==> src/rtl/multiply_pkg.sv <==
// multiply_pkg: state type and sizing helpers shared by the shift-add multiplier
package multiply_pkg;
    typedef enum logic {IDLE, RUN} state_t;
    localparam int WIDTH_DEFAULT = 8;
    localparam int PROD_WIDTH = 2 * WIDTH_DEFAULT;
    function automatic int cnt_width(input int width);
        return (width > 2) ? $clog2(width) : 1;
    endfunction
    function automatic int prod_width(input int width);
        return 2 * width;
    endfunction
endpackage

==> src/rtl/multiply_cond_neg.sv <==
// multiply_cond_neg: combinational two's-complement negation when neg is set
module multiply_cond_neg #(
    parameter int WIDTH = 8
) (
    input  logic             neg,
    input  logic [WIDTH-1:0] din,
    output logic [WIDTH-1:0] dout
);
    assign dout = neg ? -din : din;
endmodule

==> src/rtl/multiply_param.sv <==
// multiply_param: sequential shift-add multiplier, WIDTH cycles per product
// Signed two's-complement mode is built only when MULTIPLY_SIGNED_EN is defined.
module multiply_param
    import multiply_pkg::*;
#(
    parameter int WIDTH = WIDTH_DEFAULT
) (
    input  logic                 clock,
    input  logic                 reset_n,
    input  logic                 start,
    input  logic [WIDTH-1:0]     multiplicand,
    input  logic [WIDTH-1:0]     multiplier,
    input  logic                 signed_mode,
    output logic [2*WIDTH-1:0]   product,
    output logic                 busy,
    output logic                 done
);
    localparam int CW = cnt_width(WIDTH);
    localparam int PW = prod_width(WIDTH);

    state_t           state, state_nxt;
    logic [WIDTH-1:0] mag_a, mag_b, mcand_q, mplier_q;
    logic             neg, neg_q, last, accept;
    logic [PW-1:0]    acc, acc_sum, result;
    logic [CW-1:0]    cnt;

`ifdef MULTIPLY_SIGNED_EN
    multiply_cond_neg #(.WIDTH(WIDTH)) u_neg_a (
        .neg(signed_mode & multiplicand[WIDTH-1]), .din(multiplicand), .dout(mag_a));
    multiply_cond_neg #(.WIDTH(WIDTH)) u_neg_b (
        .neg(signed_mode & multiplier[WIDTH-1]), .din(multiplier), .dout(mag_b));
    multiply_cond_neg #(.WIDTH(PW)) u_neg_p (
        .neg(neg_q), .din(acc_sum), .dout(result));
    assign neg = signed_mode & (multiplicand[WIDTH-1] ^ multiplier[WIDTH-1]);
`else
    logic unused_signed_mode;
    assign unused_signed_mode = signed_mode;
    assign mag_a  = multiplicand;
    assign mag_b  = multiplier;
    assign neg    = 1'b0;
    assign result = acc_sum;
`endif

    assign busy    = (state == RUN);
    assign accept  = (state == IDLE) && start;
    assign last    = (cnt == CW'(WIDTH - 1));
    // partial product for the current multiplier bit, weighted by its position
    assign acc_sum = mplier_q[cnt] ? acc + (PW'(mcand_q) << cnt) : acc;

    always_comb begin
        state_nxt = (state == IDLE) ? (start ? RUN : IDLE) : (last ? IDLE : RUN);
    end

    always_ff @(posedge clock) begin
        if (!reset_n)
            state <= IDLE;
        else
            state <= state_nxt;
    end

    always_ff @(posedge clock) begin
        if (!reset_n) begin
            mcand_q  <= '0;
            mplier_q <= '0;
            neg_q    <= 1'b0;
            acc      <= '0;
            cnt      <= '0;
            product  <= '0;
            done     <= 1'b0;
        end else begin
            done <= busy && last;
            if (accept) begin
                mcand_q  <= mag_a;
                mplier_q <= mag_b;
                neg_q    <= neg;
                acc      <= '0;
                cnt      <= '0;
            end else if (busy) begin
                acc <= acc_sum;
                cnt <= cnt + 1'b1;
                if (last)
                    product <= result;
            end
        end
    end
endmodule

==> config.mk <==
export PLATFORM = asap7
export DESIGN_NAME = multiply_param
export DESIGN_NICKNAME = d
export VERILOG_FILES = /design/src/rtl/multiply_pkg.sv /design/src/rtl/multiply_cond_neg.sv /design/src/rtl/multiply_param.sv
export SDC_FILE = /design/constraint.sdc
export NUM_CORES = 1
export LEC_CHECK = 0
export ABC_CLOCK_PERIOD_IN_PS = 300
export BUFFER_PORTS_ARGS = -buffer_cell BUFx2_ASAP7_75t_R
export CORE_MARGIN = 1.5
export CORE_UTILIZATION = 55
export CORNER = BC
export DETAILED_ROUTE_END_ITERATION = 10
export PLACE_DENSITY = 0.76
export SLEW_MARGIN = 20
export SYNTH_ARGS = -nofsm -noshare
export SYNTH_HDL_FRONTEND = slang
export SYNTH_HIERARCHICAL = 1
export SYNTH_MINIMUM_KEEP_SIZE = 0
export SYNTH_SLANG_ARGS = --single-unit
==> constraint.sdc <==
# times in ps, capacitances in fF
create_clock -name clock -period 300 [get_ports clock]
set_input_delay 15 -clock clock [delete_from_list [all_inputs] [get_ports clock]]
set_output_delay 15 -clock clock [all_outputs]
set_load 3 [all_outputs]
==> asap7_excerpts/config.mk <==
# From asap7/config.mk (excerpt)
# A value set with ?= is a default, which the design's own settings replace.
export DONT_USE_CELLS          = *x1p*_ASAP7* *xp*_ASAP7*
export DONT_USE_CELLS          += SDF* ICG*
export IO_PLACER_H             ?= M4
export IO_PLACER_V             ?= M5
export PLACE_DENSITY ?= 0.60
export MIN_ROUTING_LAYER       ?= M2
export MIN_CLK_ROUTING_LAYER   ?= M4
export MAX_ROUTING_LAYER       ?= M7
==> asap7_excerpts/tech.lef <==
# From asap7/lef/asap7_tech_1x_201209.lef (excerpt)
LAYER M1
  TYPE ROUTING ;
  DIRECTION VERTICAL ;
  PITCH 0.036 ;
  WIDTH 0.018 ;
END M1
LAYER M2
  TYPE ROUTING ;
  DIRECTION HORIZONTAL ;
  WIDTH 0.018 ;
  PITCH 0.045 0.036 ;
END M2
LAYER M3
  TYPE ROUTING ;
  DIRECTION VERTICAL ;
  PITCH 0.036 ;
  WIDTH 0.018 ;
END M3
LAYER M4
  TYPE ROUTING ;
  DIRECTION HORIZONTAL ;
  PITCH 0.048 ;
  WIDTH 0.024 ;
END M4
LAYER M5
  TYPE ROUTING ;
  DIRECTION VERTICAL ;
  PITCH 0.048 ;
  WIDTH 0.024 ;
END M5
LAYER M6
  TYPE ROUTING ;
  DIRECTION HORIZONTAL ;
  PITCH 0.064 ;
  WIDTH 0.032 ;
END M6
LAYER M7
  TYPE ROUTING ;
  DIRECTION VERTICAL ;
  PITCH 0.064 ;
  WIDTH 0.032 ;
  TYPE ROUTING ;
  DIRECTION VERTICAL ;
END M7
# From asap7/lef/asap7sc7p5t_28_R_1x_220121a.lef (excerpt)
SITE asap7sc7p5t
  CLASS CORE ;
  SIZE 0.054 BY 0.270 ;
END asap7sc7p5t
==> asap7_excerpts/setRC.tcl <==
# From asap7/setRC.tcl (excerpt)
# kohm/um and fF/um, for estimates until the routed wires are extracted.
set_layer_rc -layer M2 -resistance 4.62311E-02 -capacitance 1.84542E-01
set_layer_rc -layer M3 -resistance 3.63251E-02 -capacitance 1.53955E-01
set_layer_rc -layer M4 -resistance 2.03083E-02 -capacitance 1.89434E-01
set_layer_rc -layer M5 -resistance 1.93005E-02 -capacitance 1.71593E-01
set_layer_rc -layer M6 -resistance 1.18619E-02 -capacitance 1.76146E-01
set_layer_rc -layer M7 -resistance 1.25311E-02 -capacitance 1.47030E-01
set_wire_rc -signal -resistance 3.23151E-02 -capacitance 1.73323E-01
set_wire_rc -clock -resistance 5.13971E-02 -capacitance 1.44549E-01
==> asap7_excerpts/cells.lib <==
/* Excerpt of the cell library that the flow read, with its values unchanged. It holds, for a
   selection of cell families, the type with the most total area after synthesis of run 1. It also
   covers part of the worst setup path after synthesis of run 1. Some of that path's arcs have their
   delay table, in full. Of an arc's conditions, only those that set its delay on the path are kept.
   All files have the units and conditions of the first. Everything else is left out. */
/* asap7/lib/NLDM/asap7sc7p5t_AO_RVT_FF_nldm_211120.lib.gz */
library (asap7sc7p5t_AO_RVT_FF_nldm_211120) {
  delay_model : table_lookup;
  capacitive_load_unit (1,ff);
  leakage_power_unit : "1pW";
  time_unit : "1ps";
  voltage_unit : "1V";
  input_threshold_pct_fall : 50;
  input_threshold_pct_rise : 50;
  nom_temperature : 0;
  nom_voltage : 0.77;
  output_threshold_pct_fall : 50;
  output_threshold_pct_rise : 50;
  slew_lower_threshold_pct_fall : 10;
  slew_lower_threshold_pct_rise : 10;
  slew_upper_threshold_pct_fall : 90;
  slew_upper_threshold_pct_rise : 90;
  operating_conditions (PVT_0P77V_0C) {
    process : 1;
    temperature : 0;
    voltage : 0.77;
  }
  lu_table_template (delay_template_7x7_x1) {
    variable_1 : input_net_transition;
    variable_2 : total_output_net_capacitance;
  }
  cell (AO211x2_ASAP7_75t_R) {
    area : 0.23328;
    pin (Y) {
      direction : output;
      function : "(A1 * A2) + (B) + (C)";
      timing () {
        related_pin : "B";
        timing_sense : positive_unate;
        timing_type : combinational;
        when : "(A1 * !A2 * !C)";
        cell_rise (delay_template_7x7_x1) {
          index_1 ("5, 10, 20, 40, 80, 160, 320");
          index_2 ("1.44, 2.88, 5.76, 11.52, 23.04, 46.08, 92.16");
          values ( \
            "17.3594, 19.9126, 24.2706, 32.1995, 47.5286, 77.9693, 138.749", \
            "18.7675, 21.3153, 25.663, 33.5975, 48.9304, 79.3774, 140.16", \
            "21.8675, 24.4026, 28.7498, 36.6788, 52.0194, 82.4707, 143.257", \
            "26.898, 29.5232, 33.9031, 41.8965, 57.2103, 87.6898, 148.484", \
            "33.9506, 36.7238, 41.2305, 49.264, 64.7629, 95.1945, 155.995", \
            "43.7911, 46.8395, 51.5808, 59.716, 75.1002, 105.592, 166.576", \
            "57.8653, 61.2941, 66.5592, 75.0326, 90.4952, 120.939, 181.73" \
          );
        }
      }
    }
    pin (A1) {
      direction : input;
      capacitance : 0.99904;
    }
    pin (A2) {
      direction : input;
      capacitance : 0.946684;
    }
    pin (B) {
      direction : input;
      capacitance : 0.903784;
    }
    pin (C) {
      direction : input;
      capacitance : 0.944065;
    }
  }
}
/* asap7/lib/NLDM/asap7sc7p5t_INVBUF_RVT_FF_nldm_220122.lib.gz */
library (asap7sc7p5t_INVBUF_RVT_FF_nldm_211120) {
  lu_table_template (delay_template_7x7_x1) {
    variable_1 : input_net_transition;
    variable_2 : total_output_net_capacitance;
  }
  cell (INVx1_ASAP7_75t_R) {
    area : 0.04374;
    pin (Y) {
      direction : output;
      function : "!A";
      timing () {
        related_pin : "A";
        timing_sense : negative_unate;
        timing_type : combinational;
        cell_fall (delay_template_7x7_x1) {
          index_1 ("5, 10, 20, 40, 80, 160, 320");
          index_2 ("0.72, 1.44, 2.88, 5.76, 11.52, 23.04, 46.08");
          values ( \
            "4.69356, 6.37879, 9.72935, 16.3992, 29.7051, 56.2699, 109.458", \
            "5.91043, 7.93671, 11.3697, 17.9746, 31.2557, 57.8164, 110.967", \
            "7.4414, 10.1602, 14.3589, 21.2492, 34.4354, 61.0358, 114.182", \
            "9.35102, 13.0167, 18.6943, 27.2499, 40.9069, 67.4718, 120.526", \
            "11.6061, 16.525, 24.021, 35.6269, 53.035, 80.1167, 133.667", \
            "14.0438, 20.6049, 30.6629, 45.8437, 69.4384, 104.651, 159.314", \
            "15.9662, 24.7547, 38.2493, 58.9832, 90.5531, 137.12, 207.424" \
          );
        }
      }
    }
    pin (A) {
      direction : input;
      capacitance : 0.683716;
    }
  }
}
/* asap7/lib/NLDM/asap7sc7p5t_OA_RVT_FF_nldm_211120.lib.gz */
library (asap7sc7p5t_OA_RVT_FF_nldm_211120) {
  cell (OA211x2_ASAP7_75t_R) {
    area : 0.11664;
    leakage_power () {
      value : 109.87;
    }
    pin (Y) {
      direction : output;
      function : "(A1 * B * C) + (A2 * B * C)";
    }
    pin (A1) {
      direction : input;
      capacitance : 0.541166;
    }
    pin (A2) {
      direction : input;
      capacitance : 0.570419;
    }
    pin (B) {
      direction : input;
      capacitance : 0.437017;
    }
    pin (C) {
      direction : input;
      capacitance : 0.447261;
    }
  }
}
/* asap7/lib/NLDM/asap7sc7p5t_SIMPLE_RVT_FF_nldm_211120.lib.gz */
library (asap7sc7p5t_SIMPLE_RVT_FF_nldm_250407) {
  cell (AND3x1_ASAP7_75t_R) {
    area : 0.08748;
    cell_leakage_power : 64.4823;
    leakage_power () {
      value : 64.4823;
    }
    pin (Y) {
      direction : output;
      function : "(A * B * C)";
    }
    pin (A) {
      direction : input;
      capacitance : 0.653322;
    }
    pin (B) {
      direction : input;
      capacitance : 0.612447;
    }
    pin (C) {
      direction : input;
      capacitance : 0.645417;
    }
  }
  cell (NAND2x1_ASAP7_75t_R) {
    area : 0.08748;
    cell_leakage_power : 73.0228;
    leakage_power () {
      value : 73.0228;
    }
    pin (Y) {
      direction : output;
      function : "(!A) + (!B)";
    }
    pin (A) {
      direction : input;
      capacitance : 1.07898;
    }
    pin (B) {
      direction : input;
      capacitance : 1.08055;
    }
  }
  cell (XNOR2x2_ASAP7_75t_R) {
    area : 0.16038;
    cell_leakage_power : 154.365;
    leakage_power () {
      value : 154.365;
    }
    pin (Y) {
      direction : output;
      function : "(A * B) + (!A * !B)";
    }
    pin (A) {
      direction : input;
      capacitance : 1.08224;
    }
    pin (B) {
      direction : input;
      capacitance : 1.01434;
    }
  }
}
/* asap7/lib/NLDM/asap7sc7p5t_SEQ_RVT_FF_nldm_220123.lib */
library (asap7sc7p5t_SEQ_RVT_FF_nldm_220123) {
  cell (DFFHQNx1_ASAP7_75t_R) {
    area : 0.2916;
    leakage_power () {
      value : 150.698;
    }
    pin (QN) {
      direction : output;
      function : "IQN";
    }
    pin (CLK) {
      direction : input;
      capacitance : 0.52201;
    }
    pin (D) {
      direction : input;
      capacitance : 0.62135;
    }
    ff (IQN,IQNN) {
      clocked_on : "CLK";
      next_state : "!D";
    }
  }
}
; Yosys cells after proc, flatten, opt, wreduce, memory -nomap -nowiden
; Cells that the tools add are included.
; Widths: inputs -> output; s select.
[classes]
add_sub_neg = 2
order_cmp = 1
n_eq_ne = 1
shifts = 1
mux = 6
n_bitwise = 3
n_reduce_logical = 4
[op_table]
columns = op, n
row1 = $add 16x16->16, 1
row2 = $mux 16, 1
row3 = $shl 8x3->16, 1
row4 = $lt 3x4->1 const B, 1
row5 = $mux 1, 4
row6 = $add 3x1->3 const B, 1
row7 = $bmux 1 s3, 1
row8 = $eq 3x3->1 const B, 1
row9 = $not 1->1, 3
row10 = $reduce_and 3->1, 1
row11 = $logic_and 1x1->1, 2
row12 = $reduce_or 2->1, 1
[totals]
reg_bits = 53
input_bits = 20
out_inout_bits = 18

; Depth between registers and ports, before layout
; Gate-level depths: netlist of run 1.
[depth]
word_depth = 4
ltp_mapped = 13
depth_no_buf = 10

; Worst setup path before layout of run 1
; No wires, ideal clock.
[synth_timing]
path_type = flip-flop to flip-flop
startpoint = reg cnt[0]
endpoint = reg acc[9]
arrival_time_ps = 288.0
required_time_ps = 284.9
slack_ps = -3.1
stages_incl_launch_ff = 12
n_path_buf = 1
path_cell_list = DFFHQNx1 > INVx1 > BUFx3 > OR3x1 > NAND3x1 > AO21x1 > AND4x1 > AO21x1 > AO21x1 > XNOR2x2 > AND5x1 > AO211x2
[synth_via]
elab_chain_len = 3
elab_cells_between_ends = 5
[synth_rtl]
columns = element, line
row1 = from (decl), multiply_param.sv:25  ; logic [CW-1:0] cnt;
row2 = from (signal assigned), multiply_param.sv:80  ; cnt <= cnt + 1'b1;
row3 = $shl 8x3->16 or $bmux 1 s3 (tied branches), multiply_param.sv:48  ; assign acc_sum = mplier_q[cnt] ? acc + (PW'(mcand_q) << cnt) : acc;
row4 = $add 16x16->16 or $mux 1 (tied branches), multiply_param.sv:48
row5 = $mux 16 (*), multiply_param.sv:48
row6 = to (signal assigned), multiply_param.sv:79  ; acc <= acc_sum;
row7 = to (decl), multiply_param.sv:24  ; logic [PW-1:0] acc, acc_sum, result;
; Every way passes the cells marked *; elsewhere a longest branch is shown, timed or not. The select of a mux whose other input is x is not followed.
; A chain may end at the register's enable or synchronous reset.

; Worst setup path in the final report of run 1
[layout_timing]
startpoint = reg cnt[1]
endpoint = reg product[9]
[layout_via]
elab_chain_len = 3
elab_cells_between_ends = 7
[layout_rtl]
columns = element, line
row1 = $shl 8x3->16 or $bmux 1 s3 (tied branches), multiply_param.sv:48
row2 = $add 16x16->16 or $mux 1 (tied branches), multiply_param.sv:48
row3 = $mux 16, multiply_param.sv:48
row4 = to (signal assigned), multiply_param.sv:82  ; product <= result;
row5 = to (decl), multiply_param.sv:14  ; output logic [2*WIDTH-1:0] product,
; Parallel ways exist; a longest one is shown, timed or not. The select of a mux whose other input is x is not followed.

; The excerpt's cells in the synthesized netlist of run 1
[synth_cell_usage]
columns = cell, n, area_um2
row1 = DFFHQNx1, 53, 15.455
row2 = OA211x2, 46, 5.365
row3 = NAND2x1, 47, 4.112
row4 = XNOR2x2, 19, 3.047
row5 = AND3x1, 30, 2.624
row6 = INVx1, 47, 2.056
row7 = AO211x2, 6, 1.400
row8 = types not in the excerpt (38), 243, 26.346
row9 = total, 491, 60.405

; Cell delays on the worst setup path before layout of run 1
; No wires, ideal clock.
[synth_path_start]
path_type = flip-flop to flip-flop
launch_clock_arrival_ps = 0.0
[synth_arcs]
columns = cell, pins, edge_in_out, in_slew_ps, load_fF, arc_delay_ps
row1 = DFFHQNx1, CLK->QN, rise->rise, 0.0, 2.56, 39.8
row2 = INVx1, A->Y, rise->fall, 24.0, 2.89, 15.2
row3 = BUFx3, A->Y, fall->fall, 19.2, 7.26, 22.2
row4 = OR3x1, A->Y, fall->fall, 15.4, 3.01, 27.9
row5 = NAND3x1, C->Y, fall->rise, 19.8, 2.61, 21.2
row6 = AO21x1, A1->Y, rise->rise, 27.0, 2.44, 20.5
row7 = AND4x1, B->Y, rise->rise, 17.8, 4.58, 35.5
row8 = AO21x1, A1->Y, rise->rise, 32.7, 2.03, 19.9
row9 = AO21x1, B->Y, rise->rise, 15.6, 1.01, 13.9
row10 = XNOR2x2, B->Y, rise->rise, 9.9, 2.16, 22.9
row11 = AND5x1, E->Y, rise->rise, 11.1, 0.89, 30.5
row12 = AO211x2, B->Y, rise->rise, 13.6, 0.62, 18.4
[synth_path_end]
arrival_time_ps = 288.0
required_time_ps = 284.9
slack_ps = -3.1

==> results.py, run 1 <==
metrics = {
    "synthesis": {
        "avgSynthCellArea_um2": 0.123,
        "yosys-top-cells-area": "DFFHQNx1, OA211x2, NAND2x1",
        "synth_seq_cells": 53,
        "yosysWarnings": 32,
        "synth_nets": 511,
        "yosysTopAreaCell": "DFFHQNx1",
        "synth_cell_type_count": 45,
        "postSynth.asyncResetShare": 0,
        "synth_top_cell_area_share": 0.256,
        "syn_inst": 491,
        "synthFlopType": "DFFHQNx1",
        "yosysSeqAreaShare": 0.256,
        "syn_area_um2": 60.4,
    },
    "routing": {
        "wl_per_cell_um": 1.86,
        "detail_route.first_pass.iterations": 4,
        "drt_iter0_markers": 69,
        "vias_per_cell": 7.08,
        "via_count": 4951,
        "routed_wl_um": 1300,
        "remaining_drc_errors": 0,
        "ant_nets": 0,
    },
    "pwr": {
        "combPwrFrac": 0.263,
        "p_switching_uw": 185,
        "seq_power_share": 0.442,
        "power.share.switching": 0.287,
        "p_leak_uw": 0.0554,
        "p_int_uw": 460,
        "clkPwrFrac": 0.295,
        "irDropWorstVdd_mv": 3.49,
        "power_density_nw_per_um2": 8630,
    },
    "min_path": {
        "min_to": "product[2]$_SDFFE_PN0P_",
        "hold_path_class": "in -> reg",
        "hold_depth": 4,
        "worstHoldStart": "reset_n",
    },
    "cells_and_area": {
        "final_nets": 642,
        "area_growth_pct": 23.6,
        "layout-drive-gt1-share": 0.510,
        "antenna_cells": 0,
        "n_fill_cell": 529,
        "ff_latch_area_um2": 15.5,
        "multi_input_area_um2": 40.9,
    },
    "timing": {
        "fin_ws_ps": -10.5,
        "tightest_slew_ps": 89.9,
        "setup_tns_ps": -85.2,
        "fin_crit_ps": 311,
        "holdWs_ps": 2.93,
        "drv_slew": 0,
        "finalSetupViolations": 16,
        "fin_skew_ps": 4.88,
        "fmax_mhz": 3220,
        "timing.final.crit_share": 1.04,
        "rsz0062_at_grt": "true",
        "hold_viol_final": 0,
        "slew_headroom": 0.719,
    },
    "grt": {
        "grt_max_degree": 47,
        "grt_pass1_wl_um": 2110,
        "grt_usage": 0.0868,
        "grt_overflow": 0,
        "grt_pass1_vias": 4678,
    },
    "worst_setup_path": {
        "critical_path.cell_chain": "BUFx6f -> NAND2x1 -> OA211x2 -> OR3x1 -> NAND3x1 -> AND4x2 -> AO21x1 -> AO21x1 -> XNOR2x2 -> AND5x1 -> AO221x1",
        "r2r_start": "cnt[1]$_SDFFE_PP0P_",
        "critPathSlowestCell": "DFFHQNx1",
        "critPathRequiredTime_ps": 336,
        "r2r_slack_ps": -11,
        "startpoint_type": "register",
        "crit_type": "reg -> reg",
        "reg2reg_depth": 11,
        "crit_top_cell": "AO21x1",
        "r2r-end": "product[9]$_SDFFE_PN0P_",
        "crit_fanout": 8,
        "cp-end-kind": "register",
        "arrival_ps": 347,
        "slowest_delay_ps": 53,
    },
    "die": {
        "placementRows": 38,
        "die_w_um": 13.5,
        "ios": 38,
        "fp.dieH_um": 13.5,
        "initial_utilization": 0.565,
        "core_area_um2": 107,
        "die_area_um2": 182,
    },
    "clocking": {
        "clk_path_buf_depth": 2,
        "root_buffer": "BUFx2",
        "cts_buffers": 5,
        "clkSlewWorstSetupHoldPaths_ps": 40,
        "htreeDepth": 2,
        "clock_sinks": 53,
        "clk_latency_ps": 46,
        "cts_tree": "built",
    },
    "status": {
        "violations": "negative setup slack",
        "status": "finished, violations left",
    },
    "placement": {
        "place.gp.congestion": 0.562,
        "hpwl_um": 1000,
        "detailedPlace.worstSlack_ps": -11.4,
        "port-buffer-count": 36,
    },
    "flow_run": {
        "cap_violations": 0,
    },
}
==> worst max-delay path by stage <==
| stage | slack, ps | startpoint | endpoint | cells past startpoint |
|---|---|---|---|---|
| after CTS | -8 | cnt[1]$_SDFFE_PP0P_ | product[14]$_SDFFE_PN0P_ | 12 |
| after detailed placement | -11 | cnt[1]$_SDFFE_PP0P_ | product[14]$_SDFFE_PN0P_ | 11 |
| after global routing | -19 | cnt[1]$_SDFFE_PP0P_ | product[9]$_SDFFE_PN0P_ | 11 |
| after global placement | -9 | cnt[1]$_SDFFE_PP0P_ | acc[9]$_SDFFE_PP0P_ | 11 |
| after floorplan | -0.4 | cnt[1]$_SDFFE_PP0P_ | acc[9]$_SDFFE_PP0P_ | 12 |
| final | -11 | cnt[1]$_SDFFE_PP0P_ | product[9]$_SDFFE_PN0P_ | 11 |
==> synth_stat cells, types with 2 or more instances <==
cell type / n
AO31x2: 2
INVx1: 47
AO22x1: 2
AOI221x1: 2
XOR2x2: 2
AND2x2: 26
AO221x1: 5
OA21x2: 19
AND5x1: 4
NAND3x1: 6
OA211x2: 46
DFFHQNx1: 53
AO32x1: 4
NAND2x1: 47
BUFx2: 22
OR3x1: 27
BUFx3: 4
AOI211x1: 6
AOI21x1: 7
OAI21x1: 10
XNOR2x2: 19
NOR3x1: 6
MAJx2: 8
NOR2x1: 16
AND4x1: 11
OR2x2: 9
AO21x1: 25
OA31x2: 2
AND3x1: 30
AO211x2: 6
OR4x1: 4
==> placed cells by master, fill, tap and decap left out, types with 8 or more instances in the layout <==
master    netlist  routed
OR2x2           9       9
AO21x1         25      23
OA21x2         19      19
BUFx2          22      77
AND3x1         30      28
OR3x1          27      27
BUFx6f          1       9
MAJx2           8       8
XNOR2x2        19      19
BUFx3           4      72
OAI21x1        10      10
OA211x2        46      46
INVx1          47      45
NAND2x1        47      45
AND2x2         26      25
NOR2x1         16      16
DFFHQNx1       53      53
AND4x1         11      10
==> power by group through the flow <==
stage          logic (uW)  clock network [uW]  registers (uW)
4_1_cts               166                 190             285
3_3_place_gp          150                   0             294
3_5_place_dp          152                   0             294
2_1_floorplan         119                   0             294
5_1_grt               176                 198             285
6_report              170                 190             285
==> stage by stage <==
step,power (uW),utilization,cells,area (um^2)
floorplan,413,-,491,60.5
global placement,444,0.639,633,68.4
detailed placement,446,0.639,633,68.4
CTS,640,0.689,689,73.7
global route,660,0.698,699,74.7
finish,644,0.698,699,74.7
==> state kept, by name, summed over array words and instances, names as in the netlist <==
name	count
mcand_q	8
product	16
acc	16
busy	1
mplier_q	8
done	1
cnt	3
==> routing by layer <==
layer	wire length, um	share of wire	GRT usage	up-vias
M1	-	-	-	2010
M2	452	0.35	0.166	2696
M3	738	0.57	0.212	215
M4	80	0.062	0.0168	30
M5	28	0.022	0.0184	0
M6	0	0	0	0
M7	0	0	0	-
==> critical path: cells and delay by family, from the launching register on <==
family | cells | cell delay (ps)
AO/OA/AOI/OAI | 4 | 79
buffers and inverters | 1 | 21
XOR/XNOR | 1 | 24
flip-flops | 1 | 53
AND/OR/NAND/NOR | 5 | 122
==> cell families (layout without fill, tap and decap cells) <==
family / count (synthesis) / in the layout / synth area share
AOI/OAI and AO/OA: 140 / 140 / 0.287
xor gates and xnor gates: 22 / 22 / 0.0587
adders and majority gates: 8 / 8 / 0.0174
buffers and inverters: 76 / 208 / 0.0751
DFF: 53 / 53 / 0.256
and+or+nand+nor: 192 / 192 / 0.306
==> repair_timing <==
action	CTS	global route
endpoints found under the hold margin	18	0
setup endpoints to repair	18	22
cloned	2	0
setup buffers	11	10
pin swaps	31	16
hold buffers	35	0
gates resized for setup	11	4
==> layout make-up <==
| class | instances | area share |
|---|---|---|
| multi-input combinational | 362 | 0.548 |
| sequential | 53 | 0.207 |
| timing repair buffer | 153 | 0.172 |
| tap | 76 | 0.0297 |
| inverter | 47 | 0.0279 |
| clock buffer | 7 | 0.0139 |
| clock inverter | 1 | 0.00156 |
Note: power is estimated with default switching activity, not from simulation.
==> run 2: changes to the inputs <==
PLACE_DENSITY = unset   (was 0.76)
PLACE_DENSITY_LB_ADDON = 0.25   (was unset)
==> results.py, run 2 (synthesized netlist as in run 1, its figures left out) <==
metrics = {
    "timing": {
        "rsz0062_at_grt": "true",
        "fmax_mhz": 3210,
        "drv_slew": 0,
        "fin_ws_ps": -11.8,
        "tightest_slew_ps": 88.8,
        "fin_crit_ps": 312,
        "timing.final.crit_share": 1.04,
        "slew_headroom": 0.722,
        "holdWs_ps": 3.35,
        "finalSetupViolations": 12,
        "hold_viol_final": 0,
        "fin_skew_ps": 6.29,
    },
    "grt": {
        "grt_overflow": 0,
        "grt_max_degree": 47,
        "grt_pass1_wl_um": 2060,
        "grt_usage": 0.0856,
        "grt_pass1_vias": 4601,
    },
    "cells_and_area": {
        "mostFrequentLayoutCell": "BUFx2",
        "final_util": 0.692,
        "area_growth_pct": 22.5,
        "layout-drive-gt1-share": 0.506,
        "antenna_cells": 0,
        "final_nets": 638,
        "reg.largest.list": "acc x16, product x16",
        "stdcell_area_um2": 74.0,
        "finalNonFillerCells": 695,
        "layout_common_cells": "BUFx2, BUFx3, DFFHQNx1",
    },
    "clocking": {
        "cts_tree": "built",
        "clk_path_buf_depth": 2,
        "clock_sinks": 53,
        "root_buffer": "BUFx2",
        "clk_latency_ps": 47,
        "clkSlewWorstSetupHoldPaths_ps": 40,
        "cts_buffers": 5,
        "htreeDepth": 2,
    },
    "pwr": {
        "power_density_nw_per_um2": 8100,
        "irDropWorstVdd_mv": 3.64,
        "p_leak_uw": 0.0543,
    },
    "routing": {
        "vias_per_cell": 6.99,
        "wl_per_cell_um": 1.84,
        "drt_iter0_markers": 92,
        "routed_wl_um": 1280,
        "via_count": 4856,
        "ant_nets": 0,
        "detail_route.first_pass.iterations": 3,
        "remaining_drc_errors": 0,
    },
    "die": {
        "core_area_um2": 107,
        "ios": 38,
        "placementRows": 38,
        "die_area_um2": 182,
        "fp.dieH_um": 13.5,
        "initial_utilization": 0.565,
        "die_w_um": 13.5,
    },
    "placement": {
        "place.gp.congestion": 0.579,
        "hpwl_um": 991,
        "post-place-cells": 639,
        "place_area_um2": 68.9,
        "port-buffer-count": 36,
    },
    "worst_setup_path": {
        "cp-end-kind": "register",
        "arrival_ps": 348,
        "critPathSlowestCell": "DFFHQNx1",
        "critical_path.cell_chain": "BUFx6f -> AND2x4 -> OA211x2 -> AOI211x1 -> XNOR2x2 -> AO32x1 -> OA21x2 -> AO21x1 -> XNOR2x2 -> AND5x1 -> AO211x2",
        "crit_fanout": 7,
        "crit_type": "reg -> reg",
        "crit_top_cell": "XNOR2x2",
        "critPathRequiredTime_ps": 337,
        "slowest_delay_ps": 52,
        "startpoint_type": "register",
    },
    "status": {
        "violations": "negative setup slack",
        "status": "finished, violations left",
    },
    "flow_run": {
        "cap_violations": 0,
    },
    "min_path": {
        "hold_path_class": "in -> reg",
    },
}
==> run 2: critical path, delay by kind of cell (launching register included) <==
family                 cells  cell delay, ps
buffers and inverters      1              20
flip-flops                 1              52
AO/OA/AOI/OAI              6             133
AND/OR/NAND/NOR            2              44
XOR/XNOR                   2              52
==> run 2: power breakdown <==
part	internal [uW]	total, uW	leakage, uW	switching (uW)
clock network	51.8	147	0.000589	95.1
registers	276	284	0.00867	8.33
logic	89.0	168	0.0451	79.4
==> run 2: worst paths after layout <==
path                                  from                       end  slack, ps  cells after the start
hold / removal                     reset_n   product[2]$_SDFFE_PN0P_          3                      4
hold reg to reg   product[10]$_SDFFE_PN0P_  product[10]$_SDFFE_PN0P_         48                      2
setup reg to reg       cnt[0]$_SDFFE_PP0P_       acc[9]$_SDFFE_PP0P_        -12                     11
setup / recovery       cnt[0]$_SDFFE_PP0P_       acc[9]$_SDFFE_PP0P_        -12                     11
==> run 2: final cells by class <==
cell class | instances | area (um^2)
well taps | 76 | 2.22
multi-input cells | 362 | 40.8
clock inverters | 2 | 0.394
clock buffers | 6 | 0.598
inverters | 47 | 2.07
repair buffers | 149 | 12.5
flip-flops and latches | 53 | 15.5
fillers | 545 | 33.0
==> run 2: metrics by stage <==
step	setup WS [ps]	setup TNS [ps]	power (uW)
floorplan	-0.440	-0.440	413
global placement	-5.63	-26.7	446
detailed placement	-9.63	-57.6	447
CTS	-9.74	-54.7	597
global route	-17.1	-172	615
finish	-11.8	-72.4	599
==> run 2: routing by layer <==
metal | track usage | part of all wire | routed length [um]
M2 | 0.174 | 0.37 | 478
M3 | 0.205 | 0.56 | 713
M4 | 0.0181 | 0.059 | 75
M5 | 0.0110 | 0.0094 | 12
M6 | 0 | 0 | 0
M7 | 0 | 0 | 0
==> run 2: repair_timing <==
item / CTS / global route
setup endpoints to repair: 14 / 19
setup buffers: 6 / 6
hold endpoints to repair: 18 / 0
gates cloned: 1 / 0
pin swaps: 25 / 27
resized for setup: 6 / 5
hold buffers: 35 / 0
==> run 3: changes to the inputs <==
BUFFER_PORTS_ARGS = -buffer_cell BUFx4_ASAP7_75t_R   (was -buffer_cell BUFx2_ASAP7_75t_R)
PLACE_DENSITY = 0.79   (was unset)
PLACE_DENSITY_LB_ADDON = unset   (was 0.25)
SLEW_MARGIN = unset   (was 20)
==> results.py, run 3 (synthesized netlist as in run 1, its figures left out) <==
metrics = {
    "status": {
        "status": "finished, violations left",
        "violations": "negative setup slack",
    },
    "die": {
        "placementRows": 38,
        "ios": 38,
        "fp.dieH_um": 13.5,
        "die_w_um": 13.5,
        "die_area_um2": 182,
        "core_area_um2": 107,
        "initial_utilization": 0.565,
    },
    "worst_setup_path": {
        "crit_type": "reg -> reg",
        "startpoint_type": "register",
        "crit_fanout": 6,
        "cp-end-kind": "register",
        "critPathRequiredTime_ps": 335,
        "r2r_slack_ps": -12,
        "arrival_ps": 348,
    },
    "routing": {
        "via_count": 4889,
        "ant_nets": 0,
        "vias_per_cell": 7.25,
        "routed_wl_um": 1320,
        "wl_per_cell_um": 1.96,
        "drt_iter0_markers": 144,
        "detail_route.first_pass.iterations": 3,
        "remaining_drc_errors": 0,
    },
    "timing": {
        "rsz0062_at_grt": "true",
        "holdWs_ps": 2.54,
        "finalSetupViolations": 17,
        "hold_viol_final": 0,
        "setup_tns_ps": -95.6,
        "timing.final.crit_share": 1.04,
        "fin_crit_ps": 312,
        "fin_ws_ps": -12.3,
        "fin_skew_ps": 5.48,
        "drv_slew": 0,
        "slew_headroom": 0.727,
        "tightest_slew_ps": 87.4,
        "fmax_mhz": 3200,
    },
    "clocking": {
        "root_buffer": "BUFx2",
        "cts_buffers": 5,
        "htreeDepth": 2,
        "clk_latency_ps": 46,
        "clkSlewWorstSetupHoldPaths_ps": 42,
        "clock_sinks": 53,
        "cts_tree": "built",
        "clk_path_buf_depth": 2,
    },
    "placement": {
        "hpwl_um": 1010,
        "post-place-cells": 635,
        "place.gp.congestion": 0.619,
        "port-buffer-count": 36,
    },
    "grt": {
        "grt_overflow": 0,
        "grt_pass1_vias": 4636,
        "grt_max_degree": 48,
        "grt_pass1_wl_um": 2140,
        "grt_usage": 0.0883,
    },
    "flow_run": {
        "cap_violations": 0,
    },
    "pwr": {
        "power.share.switching": 0.317,
        "clkPwrFrac": 0.232,
        "irDropWorstVdd_mv": 3.88,
        "seq_power_share": 0.485,
        "power_density_nw_per_um2": 8010,
        "p_switching_uw": 186,
        "p_total_uw": 587,
        "combPwrFrac": 0.283,
        "p_leak_uw": 0.0542,
        "p_int_uw": 401,
    },
    "cells_and_area": {
        "layout-drive-gt1-share": 0.495,
        "final_nets": 617,
        "n_fill_cell": 532,
        "layout_common_cells": "BUFx3, DFFHQNx1, OA211x2",
        "finalNonFillerCells": 674,
        "final_util": 0.686,
        "mostFrequentLayoutCell": "BUFx3",
        "antenna_cells": 0,
        "reg.largest.list": "acc x16, product x16",
        "area_growth_pct": 21.4,
    },
    "min_path": {
        "hold_path_class": "in -> reg",
    },
}
## run 3: cell count changes in the layout (fill, tap and decap cells not counted), moves of 3 or more
cell and change:
BUFx3 -3, BUFx2 -52, BUFx4 +36, BUFx6f -3
## run 3: layer usage
layer | track usage | up-vias | wire [um]
M7 | 0 | - | 0
M6 | 0 | 0 | 0
M5 | 0.0128 | 0 | 19
M4 | 0.0168 | 23 | 98
M3 | 0.213 | 260 | 745
M2 | 0.178 | 2645 | 460
M1 | - | 1961 | -
## run 3: path summary, 6_finish.rpt
path,from,to,depth (start not counted)
min,multiplier[6],mplier_q[6]$_SDFFE_PN0P_,3
max reg2reg,cnt[1]$_SDFFE_PP0P_,product[9]$_SDFFE_PN0P_,11
min reg2reg,product[10]$_SDFFE_PN0P_,product[10]$_SDFFE_PN0P_,2
max,cnt[1]$_SDFFE_PP0P_,product[9]$_SDFFE_PN0P_,11
## run 3: critical path, cell delays in order, from the launching register on
cell and delay, ps:
DFFHQNx2 56, BUFx6f 21, NAND2x2 9, OA211x2 27, OR3x1 27, NAND3x1 19
AND4x2 36, AO21x1 20, AO21x1 15, XNOR2x2 24, AND5x1 30, AO221x1 16
## run 3: final cells by class
type | count | area (um^2) | area share
multi-input combinational | 362 | 40.8 | 0.557
timing repair buffer | 128 | 11.8 | 0.160
sequential | 53 | 15.5 | 0.211
inverter | 47 | 2.11 | 0.0288
tap | 76 | 2.22 | 0.0302
clock inverter | 2 | 0.423 | 0.00577
clock buffer | 6 | 0.481 | 0.00656
## run 3: repair_timing
action,CTS,global route
hold endpoints to repair,17,0
resized for setup,20,3
gates cloned,2,0
pin swaps,36,11
setup buffers,8,4
hold buffers,17,0
endpoints found under the setup margin,19,22
## run 3: power groups by stage
stage	clock network [uW]	registers, uW	logic (uW)
after global routing	144	286	172
after CTS	137	285	163
after detailed placement	0	294	154
after floorplan	0	294	119
final	136	285	166
after global placement	0	294	152
## run 3: stage by stage
| stage | area [um^2] | worst slack (ps) |
|---|---|---|
| finish | 73.3 | -12.3 |
| global route | 73.3 | -15.6 |
| CTS | 72.9 | -7.83 |
| detailed placement | 69.3 | -13.2 |
| global placement | 69.3 | -9.45 |
| floorplan | 60.5 | -0.440 |
